<file path="src/rtl/health_alarm_priority_ctrl_if.sv">
// Sensor-side abnormality lines and caregiver ack in, warning code/pending/event count out.
interface health_alarm_priority_ctrl_if #(
    parameter int NUM_SOURCES = 6,
    parameter int EVT_W       = 8
);
    localparam int CODE_W = $clog2(NUM_SOURCES + 1);

    logic [NUM_SOURCES-1:0] abnormality;
    logic                   ack;
    logic [CODE_W-1:0]      abnormalityWarning;
    logic                   alarmPending;
    logic [EVT_W-1:0]       eventCount;

    modport master (
        output abnormality, ack,
        input  abnormalityWarning, alarmPending, eventCount
    );

    modport slave (
        input  abnormality, ack,
        output abnormalityWarning, alarmPending, eventCount
    );
endinterface

</file>
<file path="src/rtl/health_alarm_priority_ctrl.sv">
// Debounced, priority-ordered sticky warning: confirm each line, show the highest, hold until ack.
// Latency CONFIRM_CYCLES+1 edges from first high sample to warning; no backpressure, all outputs registered.
module health_alarm_priority_ctrl #(
    parameter int NUM_SOURCES    = 6,
    parameter int CONFIRM_CYCLES = 3,
    parameter int HOLD_CYCLES    = 8,
    parameter int EVT_W          = 8
) (
    input  logic                        clock,
    input  logic                        reset,
    health_alarm_priority_ctrl_if.slave bus
);
    localparam int CODE_W = $clog2(NUM_SOURCES + 1);
    localparam int CNT_W  = $clog2(CONFIRM_CYCLES + 1);
    localparam int HOLD_W = $clog2(HOLD_CYCLES + 1);
    localparam logic [CNT_W-1:0]  CNT_MAX   = CNT_W'(CONFIRM_CYCLES);
    localparam logic [HOLD_W-1:0] HOLD_LOAD = HOLD_W'(HOLD_CYCLES - 1);

    typedef enum logic {IDLE, ACTIVE} state_t;

    state_t             state_q, state_d;
    logic [CNT_W-1:0]   cnt_q [NUM_SOURCES];
    logic [CNT_W-1:0]   cnt_d [NUM_SOURCES];
    logic [CODE_W-1:0]  warn_q, warn_d;
    logic [CODE_W-1:0]  cand;
    logic [HOLD_W-1:0]  hold_q, hold_d;
    logic [EVT_W-1:0]   evt_q, evt_d;
    logic               evt_inc;

    // Per-source persistence counters; any low sample restarts confirmation.
    always_comb begin
        for (int i = 0; i < NUM_SOURCES; i++) begin
            cnt_d[i] = '0;
            if (bus.abnormality[i]) begin
                cnt_d[i] = (cnt_q[i] == CNT_MAX) ? cnt_q[i] : cnt_q[i] + CNT_W'(1);
            end
        end
    end

    always_comb begin
        cand = '0;
        for (int i = 0; i < NUM_SOURCES; i++) begin
            if (cnt_q[i] == CNT_MAX) begin
                cand = CODE_W'(i + 1);
            end
        end
    end

    always_comb begin
        state_d = state_q;
        warn_d  = warn_q;
        hold_d  = hold_q;
        evt_inc = 1'b0;
        case (state_q)
            IDLE: begin
                if (cand != '0) begin
                    state_d = ACTIVE;
                    warn_d  = cand;
                    hold_d  = HOLD_LOAD;
                    evt_inc = 1'b1;
                end
            end
            ACTIVE: begin
                // Pre-emption outranks both the hold window and a concurrent ack.
                if (cand > warn_q) begin
                    warn_d  = cand;
                    hold_d  = HOLD_LOAD;
                    evt_inc = 1'b1;
                end else if (hold_q != '0) begin
                    hold_d = hold_q - HOLD_W'(1);
                end else if (bus.ack) begin
                    if (cand == '0) begin
                        state_d = IDLE;
                        warn_d  = '0;
                    end else begin
                        warn_d = cand;
                        hold_d = HOLD_LOAD;
                    end
                end
            end
            default: begin
                state_d = IDLE;
                warn_d  = '0;
            end
        endcase
        evt_d = (evt_inc && (evt_q != '1)) ? evt_q + EVT_W'(1) : evt_q;
    end

    always_ff @(posedge clock) begin
        if (reset) begin
            state_q <= IDLE;
            warn_q  <= '0;
            hold_q  <= '0;
            evt_q   <= '0;
            for (int i = 0; i < NUM_SOURCES; i++) begin
                cnt_q[i] <= '0;
            end
        end else begin
            state_q <= state_d;
            warn_q  <= warn_d;
            hold_q  <= hold_d;
            evt_q   <= evt_d;
            for (int i = 0; i < NUM_SOURCES; i++) begin
                cnt_q[i] <= cnt_d[i];
            end
        end
    end

    assign bus.abnormalityWarning = warn_q;
    assign bus.alarmPending       = (state_q == ACTIVE);
    assign bus.eventCount         = evt_q;
endmodule

</file>
<file path="src/flat_wrapper.sv">
// flat-port wrapper written by rule: the top's interface ports become plain ports
module health_alarm_priority_ctrl_flat 
#(
    parameter int NUM_SOURCES    = 6,
    parameter int CONFIRM_CYCLES = 3,
    parameter int HOLD_CYCLES    = 8,
    parameter int EVT_W          = 8
)
  (clock, reset, bus_abnormality, bus_ack, bus_abnormalityWarning, bus_alarmPending, bus_eventCount);
  health_alarm_priority_ctrl_if #(.NUM_SOURCES(NUM_SOURCES), .EVT_W(EVT_W)) bus_i ();
  input  logic clock;
  input  logic reset;
  input wire logic [$bits(bus_i.abnormality)-1:0] bus_abnormality;
  input wire logic [$bits(bus_i.ack)-1:0] bus_ack;
  output wire logic [$bits(bus_i.abnormalityWarning)-1:0] bus_abnormalityWarning;
  output wire logic [$bits(bus_i.alarmPending)-1:0] bus_alarmPending;
  output wire logic [$bits(bus_i.eventCount)-1:0] bus_eventCount;
  assign bus_i.abnormality = bus_abnormality;
  assign bus_i.ack = bus_ack;
  assign bus_abnormalityWarning = bus_i.abnormalityWarning;
  assign bus_alarmPending = bus_i.alarmPending;
  assign bus_eventCount = bus_i.eventCount;
  health_alarm_priority_ctrl #(.NUM_SOURCES(NUM_SOURCES), .CONFIRM_CYCLES(CONFIRM_CYCLES), .HOLD_CYCLES(HOLD_CYCLES), .EVT_W(EVT_W)) u_core (.clock(clock), .reset(reset), .bus(bus_i));
endmodule
</file>
<file path="config.mk">
export PLATFORM = asap7
export DESIGN_NAME = health_alarm_priority_ctrl_flat
export DESIGN_NICKNAME = d
export VERILOG_FILES = /design/src/rtl/health_alarm_priority_ctrl_if.sv /design/src/rtl/health_alarm_priority_ctrl.sv /design/src/flat_wrapper.sv
export SDC_FILE = /design/constraint.sdc
export NUM_CORES = 1
export LEC_CHECK = 0
export BUFFER_PORTS_ARGS = -buffer_cell BUFx2_ASAP7_75t_R
export CAP_MARGIN = 20
export CORE_ASPECT_RATIO = 0.7
export CORE_UTILIZATION = 40
export CORNER = TC
export CTS_CLUSTER_DIAMETER = 20
export DETAILED_ROUTE_END_ITERATION = 7
export HOLD_SLACK_MARGIN = 2.0
export PLACE_DENSITY_LB_ADDON = 0.25
export SLEW_MARGIN = 5
export SYNTH_ARGS = -nofsm -noshare
export SYNTH_HDL_FRONTEND = slang
export SYNTH_SLANG_ARGS = --single-unit
</file>
<file path="constraint.sdc">
# times in ps, capacitances in fF
create_clock -name clock -period 278 [get_ports clock]
set_clock_uncertainty 5 [all_clocks]
set_input_delay 0 -clock clock [delete_from_list [all_inputs] [get_ports clock]]
set_output_delay 0 -clock clock [all_outputs]
set_load 2 [all_outputs]
</file>
==> summary.txt, run 1 <==
Run status
  • Status: finished with violations
  • Failing checks: setup timing

Critical path
  • Category of the worst setup path launch point: register
  • Worst Setup End Kind: register
  • R2r startpoint: u_core.cnt_q[4][0]
  • Worst reg2reg setup slack: -25 ps
  • Critical R2R Capture: u_core.bus.eventCount[1]
  • Worst setup path category: reg2reg
  • Data arrival, critical path: 343 ps
  • Worst R2R Path Depth: 7
  • CP required: 318 ps
  • CP max FO: 8

Floorplanning
  • FP Rows: 21
  • Initial Util: 0.420
  • Die X: 10.5 um
  • Chip height: 7.93 um
  • I/O pin count: 21
  • Core region area: 47.8 um^2
  • Total die area: 82.9 um^2

Layout
  • Design Area, Final: 26.6 um^2
  • Area grow syn2layout: 32.6%
  • Share of cells above drive strength 1: 0.496
  • Ant diodes: 0
  • Fillers: 252
  • Final std cells w/o fill: 266
  • Final net count: 234

Pwr
  • Register share of total power: 0.558
  • NetSw: 0.0681 mW
  • Max VDD drop: 0.00299 V
  • Pint: 0.166 mW
  • Clk network pwr share: 0.216
  • Pwr/cell area: 8810 mW/mm^2
  • Total Power: 0.234 mW
  • Combinational fraction of design power: 0.226
  • LEAKAGE: 26.8 nW
  • Switching portion of total power: 0.291

Synth
  • Yosys reg bits: 28
  • Largest cells by area after synthesis: DFFHQNx1 (41%), OA211x2 (9.9%), INVx1 (7.0%)
  • Mapped Avg Cell Area: 0.127 um^2
  • Sequential area share after synthesis: 0.407
  • Post-Syn Instances: 158
  • Mapped cell area: 20.1 um^2
  • Synth warnings: 1
  • Synth unique cells: 31
  • Syn_nets: 167
  • Synth top area share: 0.407
  • Leading area contributor after synthesis: DFFHQNx1

Placed design
  • Gpl congestion: 0.521
  • Placed instance count: 234
  • Detail Placement HPWL: 278 um
  • IO buf count: 20
  • Placed Area: 24.1 um^2
  • Worst slack, placed: -26.0 ps

Detailed routing
  • Via density: 6.00
  • Avg WL per Cell: 1.42 um
  • Drt pass-1 iters: 2
  • Vias post-DR: 1595
  • Routed Antenna Nets: 0
  • WL final: 379 um
  • DRT iter0 DRCs: 44
  • # DRC: 0

Timing
  • Relative slew slack: 0.540
  • Final Hold Fails: 0
  • Worst slew pin tran: 147 ps
  • Final worst setup slack: -25.2 ps
  • Slew Viols, Final: 0
  • Shortest period the worst path allows: 303 ps
  • RSZ-0062 raised after global routing: yes
  • Highest Clock Rate: 3.30 GHz
  • Final setup viols: 13
  • Final worst path period share: 1.09

Clock network
  • CTS buffer count: 3
  • CTS Buffer Depth: 2
  • Clock root cell: BUFx2
  • Worst skew pair latency: 53 ps
  • CTS H-tree depth: 1
  • Clock Pin Slew Worst Setup and Hold Paths: 50 ps
  • Clock Sinks: 28
  • CTS tree: done

Global routing
  • Vias in the first global route: 1520
  • Largest net degree at the start of global routing: 25
  • First-pass GRT wire length: 645 um
  • Tot GR Track Use: 0.0604
  • GRT overflow: 0

Min path
  • Hold Path Origin: bus_abnormality[5]
  • Hold path cells: 4
  • Worst hold path class: in2reg
  • Hold Path End: u_core.cnt_q[5][0]

Job
  • MaxCap Viol Count: 0
[metal layers]
layer	wire, um	track usage
M2	165	0.139
M3	170	0.115
M4	32	0.0258
M5	11	0.0135
M6	0	0
M7	0	0
[how the worst max path moves through the flow]
stage / start / to / slack, ps / cells after the start
floorplan: u_core.cnt_q[4][0] / u_core.bus.eventCount[1] / -16 / 8
global placement: u_core.cnt_q[3][1] / u_core.bus.eventCount[5] / -20 / 7
detailed placement: u_core.cnt_q[4][1] / u_core.bus.eventCount[1] / -26 / 7
CTS: u_core.cnt_q[4][1] / u_core.bus.eventCount[1] / -23 / 7
global route: u_core.cnt_q[4][1] / u_core.bus.eventCount[1] / -32 / 7
finish: u_core.cnt_q[4][0] / u_core.bus.eventCount[1] / -25 / 7
[cell type report]
type / count / area [um^2] / area share
Clock buffer: 3 / 0.219 / 0.00822
Inverter: 32 / 1.40 / 0.0526
Sequential cell: 28 / 8.16 / 0.307
Clock inverter: 1 / 0.0729 / 0.00274
Timing Repair Buffer: 66 / 5.13 / 0.193
Tap cell: 42 / 1.22 / 0.0460
Multi-Input combinational cell: 94 / 10.4 / 0.391
[metrics by stage]
stage	hold slack [ps]	TNS, ps	utilization
after floorplan	13.1	-72.5	-
after global routing	2.77	-309	0.557
after CTS	2.07	-194	0.546
final	4.25	-207	0.557
after detailed placement	26.2	-186	0.504
after global placement	25.4	-116	0.504
[state kept, by name, indices dropped and copies added, names as in the netlist]
| register | cells |
|---|---|
| u_core.hold_q | 4 |
| u_core.bus.abnormalityWarning | 3 |
| u_core.bus.alarmPending | 1 |
| u_core.cnt_q | 12 |
| u_core.bus.eventCount | 8 |
[cells in the mapped netlist]
master	count
NAND2x1	5
AO32x1	1
XNOR2x2	1
AND4x1	3
AO22x1	1
OAI21x1	6
OR2x2	3
BUFx6f	1
AND3x1	3
AO21x1	10
NOR3x1	1
AO21x2	2
OA211x2	17
OAI22x1	2
AOI221x1	1
AND2x2	3
DFFHQNx1	28
OR2x6	1
OR3x1	6
AND2x4	1
INVx1	32
BUFx3	1
OR4x1	2
BUFx2	3
OA21x2	5
AOI21x1	4
XNOR2x1	2
AOI22x1	1
AOI211x1	1
AND3x2	2
NOR2x1	9
[cell families (layout without fill, tap and decap cells)]
kind of cell,count (synthesis),after routing,share of synthesized area
xor+xnor,3,3,0.0254
flops,28,28,0.407
buf+inv,37,102,0.0923
compound gates,51,52,0.289
simple gates,39,39,0.186
[power by group through the flow]
| stage | combinational (mW) | clock (mW) | sequential, mW |
|---|---|---|---|
| CTS | 0.0514 | 0.0517 | 0.131 |
| floorplan | 0.0330 | 0 | 0.137 |
| finish | 0.0530 | 0.0506 | 0.131 |
| detailed placement | 0.0449 | 0 | 0.136 |
| global placement | 0.0445 | 0 | 0.136 |
| global route | 0.0555 | 0.0543 | 0.131 |
[cell usage in the layout, fill, tap and decap left out]
| master | instances |
|---|---|
| OAI21x1 | 6 |
| AO32x1 | 1 |
| BUFx2 | 47 |
| OAI22x1 | 2 |
| AO22x1 | 1 |
| AND2x4 | 1 |
| INVx3 | 1 |
| AO21x2 | 3 |
| AOI221x1 | 1 |
| OR2x2 | 3 |
| INVx1 | 32 |
| OA21x2 | 6 |
| DFFHQNx1 | 28 |
| OR2x6 | 1 |
| AO21x1 | 9 |
| NAND2x2 | 2 |
| OA211x2 | 17 |
| OR3x1 | 6 |
| OR4x1 | 2 |
| NOR2x1 | 7 |
| AND4x1 | 3 |
| NOR2x2 | 2 |
| AND3x2 | 2 |
| AOI21x1 | 4 |
| BUFx3 | 22 |
| AND3x1 | 3 |
| AND2x2 | 3 |
| AOI211x1 | 1 |
| XNOR2x2 | 1 |
| NAND2x1 | 3 |
| AOI22x1 | 1 |
| XNOR2x1 | 2 |
| NOR3x1 | 1 |
[critical path, cell delays in order (launching register included)]
cell and delay, ps:
DFFHQNx1 72, OR2x6 36, AO32x1 30, AO22x1 27, OA21x2 35, OA21x2 42
NAND2x2 17, AND3x2 29
[repair_timing]
action	CTS	global route
setup endpoints to repair	14	15
hold endpoints to repair	20	8
hold buffers	19	5
setup buffers	2	1
gates resized for setup	1	1
gates cloned	1	0
pin swaps	7	6
(Power assumes the default switching activity.)
==> run 2: changes to the inputs <==
Settings changed: RECOVER_POWER set to 50.
==> run 2 against run 1 <==
The flow still finishes with violations (setup timing). Power about the same. Critical endpoint unchanged. Via count up 0.38%. Sequential share of layout area about the same. Maximum frequency about the same. Critical path depth unchanged. Clock-buffer cell count unchanged.
==> summary.txt, run 2 (synthesis gave the netlist of run 1 again) <==
Layout
  • Ant diodes: 0
  • Final std cells w/o fill: 266
  • Max reg flops: 12
  • Most common cell after layout, fill and taps aside: BUFx2
  • Design Area, Final: 26.6 um^2
  • Biggest register: u_core.cnt_q
  • Highest-count cells in the layout ignoring fill and taps: BUFx2 (48), INVx1 (32), DFFHQNx1 (28)
  • Share of cells above drive strength 1: 0.496
  • Final net count: 234
  • Area grow syn2layout: 32.6%
  • Final Util: 0.557

Detailed routing
  • Avg WL per Cell: 1.42 um
  • Drt pass-1 iters: 2
  • DRT iter0 DRCs: 43
  • Vias post-DR: 1601
  • Routed Antenna Nets: 0
  • WL final: 379 um
  • Via density: 6.02
  • # DRC: 0

Placed design
  • Placed Area: 24.1 um^2
  • Placed instance count: 234
  • IO buf count: 20
  • Worst slack, placed: -26.0 ps
  • Detail Placement HPWL: 278 um
  • Gpl congestion: 0.521

Min path
  • Worst hold path class: in2reg

Global routing
  • GRT overflow: 0
  • M4 GRT Util: 0.0258
  • First-pass GRT wire length: 645 um
  • GR Layer Usage M2: 0.139
  • Largest net degree at the start of global routing: 25
  • M3 Use GR: 0.115
  • Vias in the first global route: 1520
  • Tot GR Track Use: 0.0604
  • Busiest grt layer: M2

Critical path
  • CP Buf/Inv Count: 0
  • Data arrival, critical path: 343 ps
  • Crit path top cell by count: OA21x2
  • Worst setup path category: reg2reg
  • Worst Setup End Kind: register
  • Category of the worst setup path launch point: register
  • Worst-path cell chain: OR2x6, AO32x1, AO22x1, OA21x2, OA21x2, NAND2x2, AND3x2
  • Max stage delay cell, worst path: DFFHQNx1
  • CP required: 318 ps
  • CP max FO: 8
  • Critical path's top delay family: compound AO/OA/AOI/OAI gates
  • Critical path's largest stage delay: 72 ps

Timing
  • Final setup TNS: -205 ps
  • Final worst path period share: 1.09
  • Final setup viols: 13
  • Relative slew slack: 0.539
  • RSZ-0062 raised after global routing: yes
  • Final hold slack: 4.05 ps
  • Final Hold Fails: 0
  • Worst slew pin tran: 147 ps
  • Final worst setup slack: -25.2 ps
  • Shortest period the worst path allows: 303 ps
  • Slew Viols, Final: 0
  • Highest Clock Rate: 3.30 GHz

Clock network
  • CTS tree: done
  • Clock Sinks: 28
  • Worst skew pair latency: 54 ps
  • Clock root cell: BUFx2
  • CTS Buffer Depth: 2
  • CTS buffer count: 3
  • CTS H-tree depth: 1
  • Clock Pin Slew Worst Setup and Hold Paths: 50 ps

Floorplanning
  • Total die area: 82.9 um^2
  • Die X: 10.5 um
  • Core region area: 47.8 um^2
  • I/O pin count: 21
  • Chip height: 7.93 um
  • Initial Util: 0.420
  • FP Rows: 21

Pwr
  • Pwr/cell area: 8810 mW/mm^2
  • Max VDD drop: 0.00299 V
  • Total Power: 0.234 mW
  • LEAKAGE: 26.8 nW

Job
  • MaxCap Viol Count: 0

Run status
  • Status: finished with violations
  • Failing checks: setup timing
-- run 2: cell count changes in the layout (fill, tap and decap cells not counted) --
cell	previous run	this run
BUFx2	47	48
BUFx3	22	21
-- run 2: final timing paths --
| kind | start | to | slack [ps] | cells past startpoint |
|---|---|---|---|---|
| max | u_core.cnt_q[4][0] | u_core.bus.eventCount[1] | -25 | 7 |
| min reg2reg | u_core.hold_q[3] | u_core.hold_q[3] | 49 | 1 |
| max reg2reg | u_core.cnt_q[4][0] | u_core.bus.eventCount[1] | -25 | 7 |
| min | bus_abnormality[5] | u_core.cnt_q[5][0] | 4 | 4 |
-- run 2: cell type report --
cell class | count | area, um^2
clock buffer | 3 | 0.219
clock inverter | 1 | 0.0729
fill | 251 | 21.2
inverter | 32 | 1.40
multi-input combinational | 94 | 10.4
sequential | 28 | 8.16
tap | 42 | 1.22
timing repair buffer | 66 | 5.12
-- run 2: power breakdown --
group          switching, mW  internal (mW)
registers            0.00519          0.126
logic                 0.0253         0.0277
clock network         0.0378         0.0129
-- run 2: metal layers --
metal | vias to the layer above | routed length (um)
M7 | - | 0
M3 | 73 | 170
M6 | 0 | 0
M5 | 0 | 11
M4 | 12 | 32
M1 | 666 | -
M2 | 850 | 165
-- run 2: worst register-to-register path, stage by stage (launching register included) --
cell,delay (ps)
DFFHQNx1,72
OR2x6,36
AO32x1,31
AO22x1,27
OA21x2,35
OA21x2,42
NAND2x2,18
AND3x2,29
-- run 2: repair_timing --
| item | in CTS | in global routing |
|---|---|---|
| setup buffers | 2 | 1 |
| pin swaps | 7 | 6 |
| hold endpoints to repair | 20 | 8 |
| gates cloned | 1 | 0 |
| endpoints found under the setup margin | 14 | 15 |
| gates resized for setup | 1 | 1 |
| hold buffers | 19 | 5 |
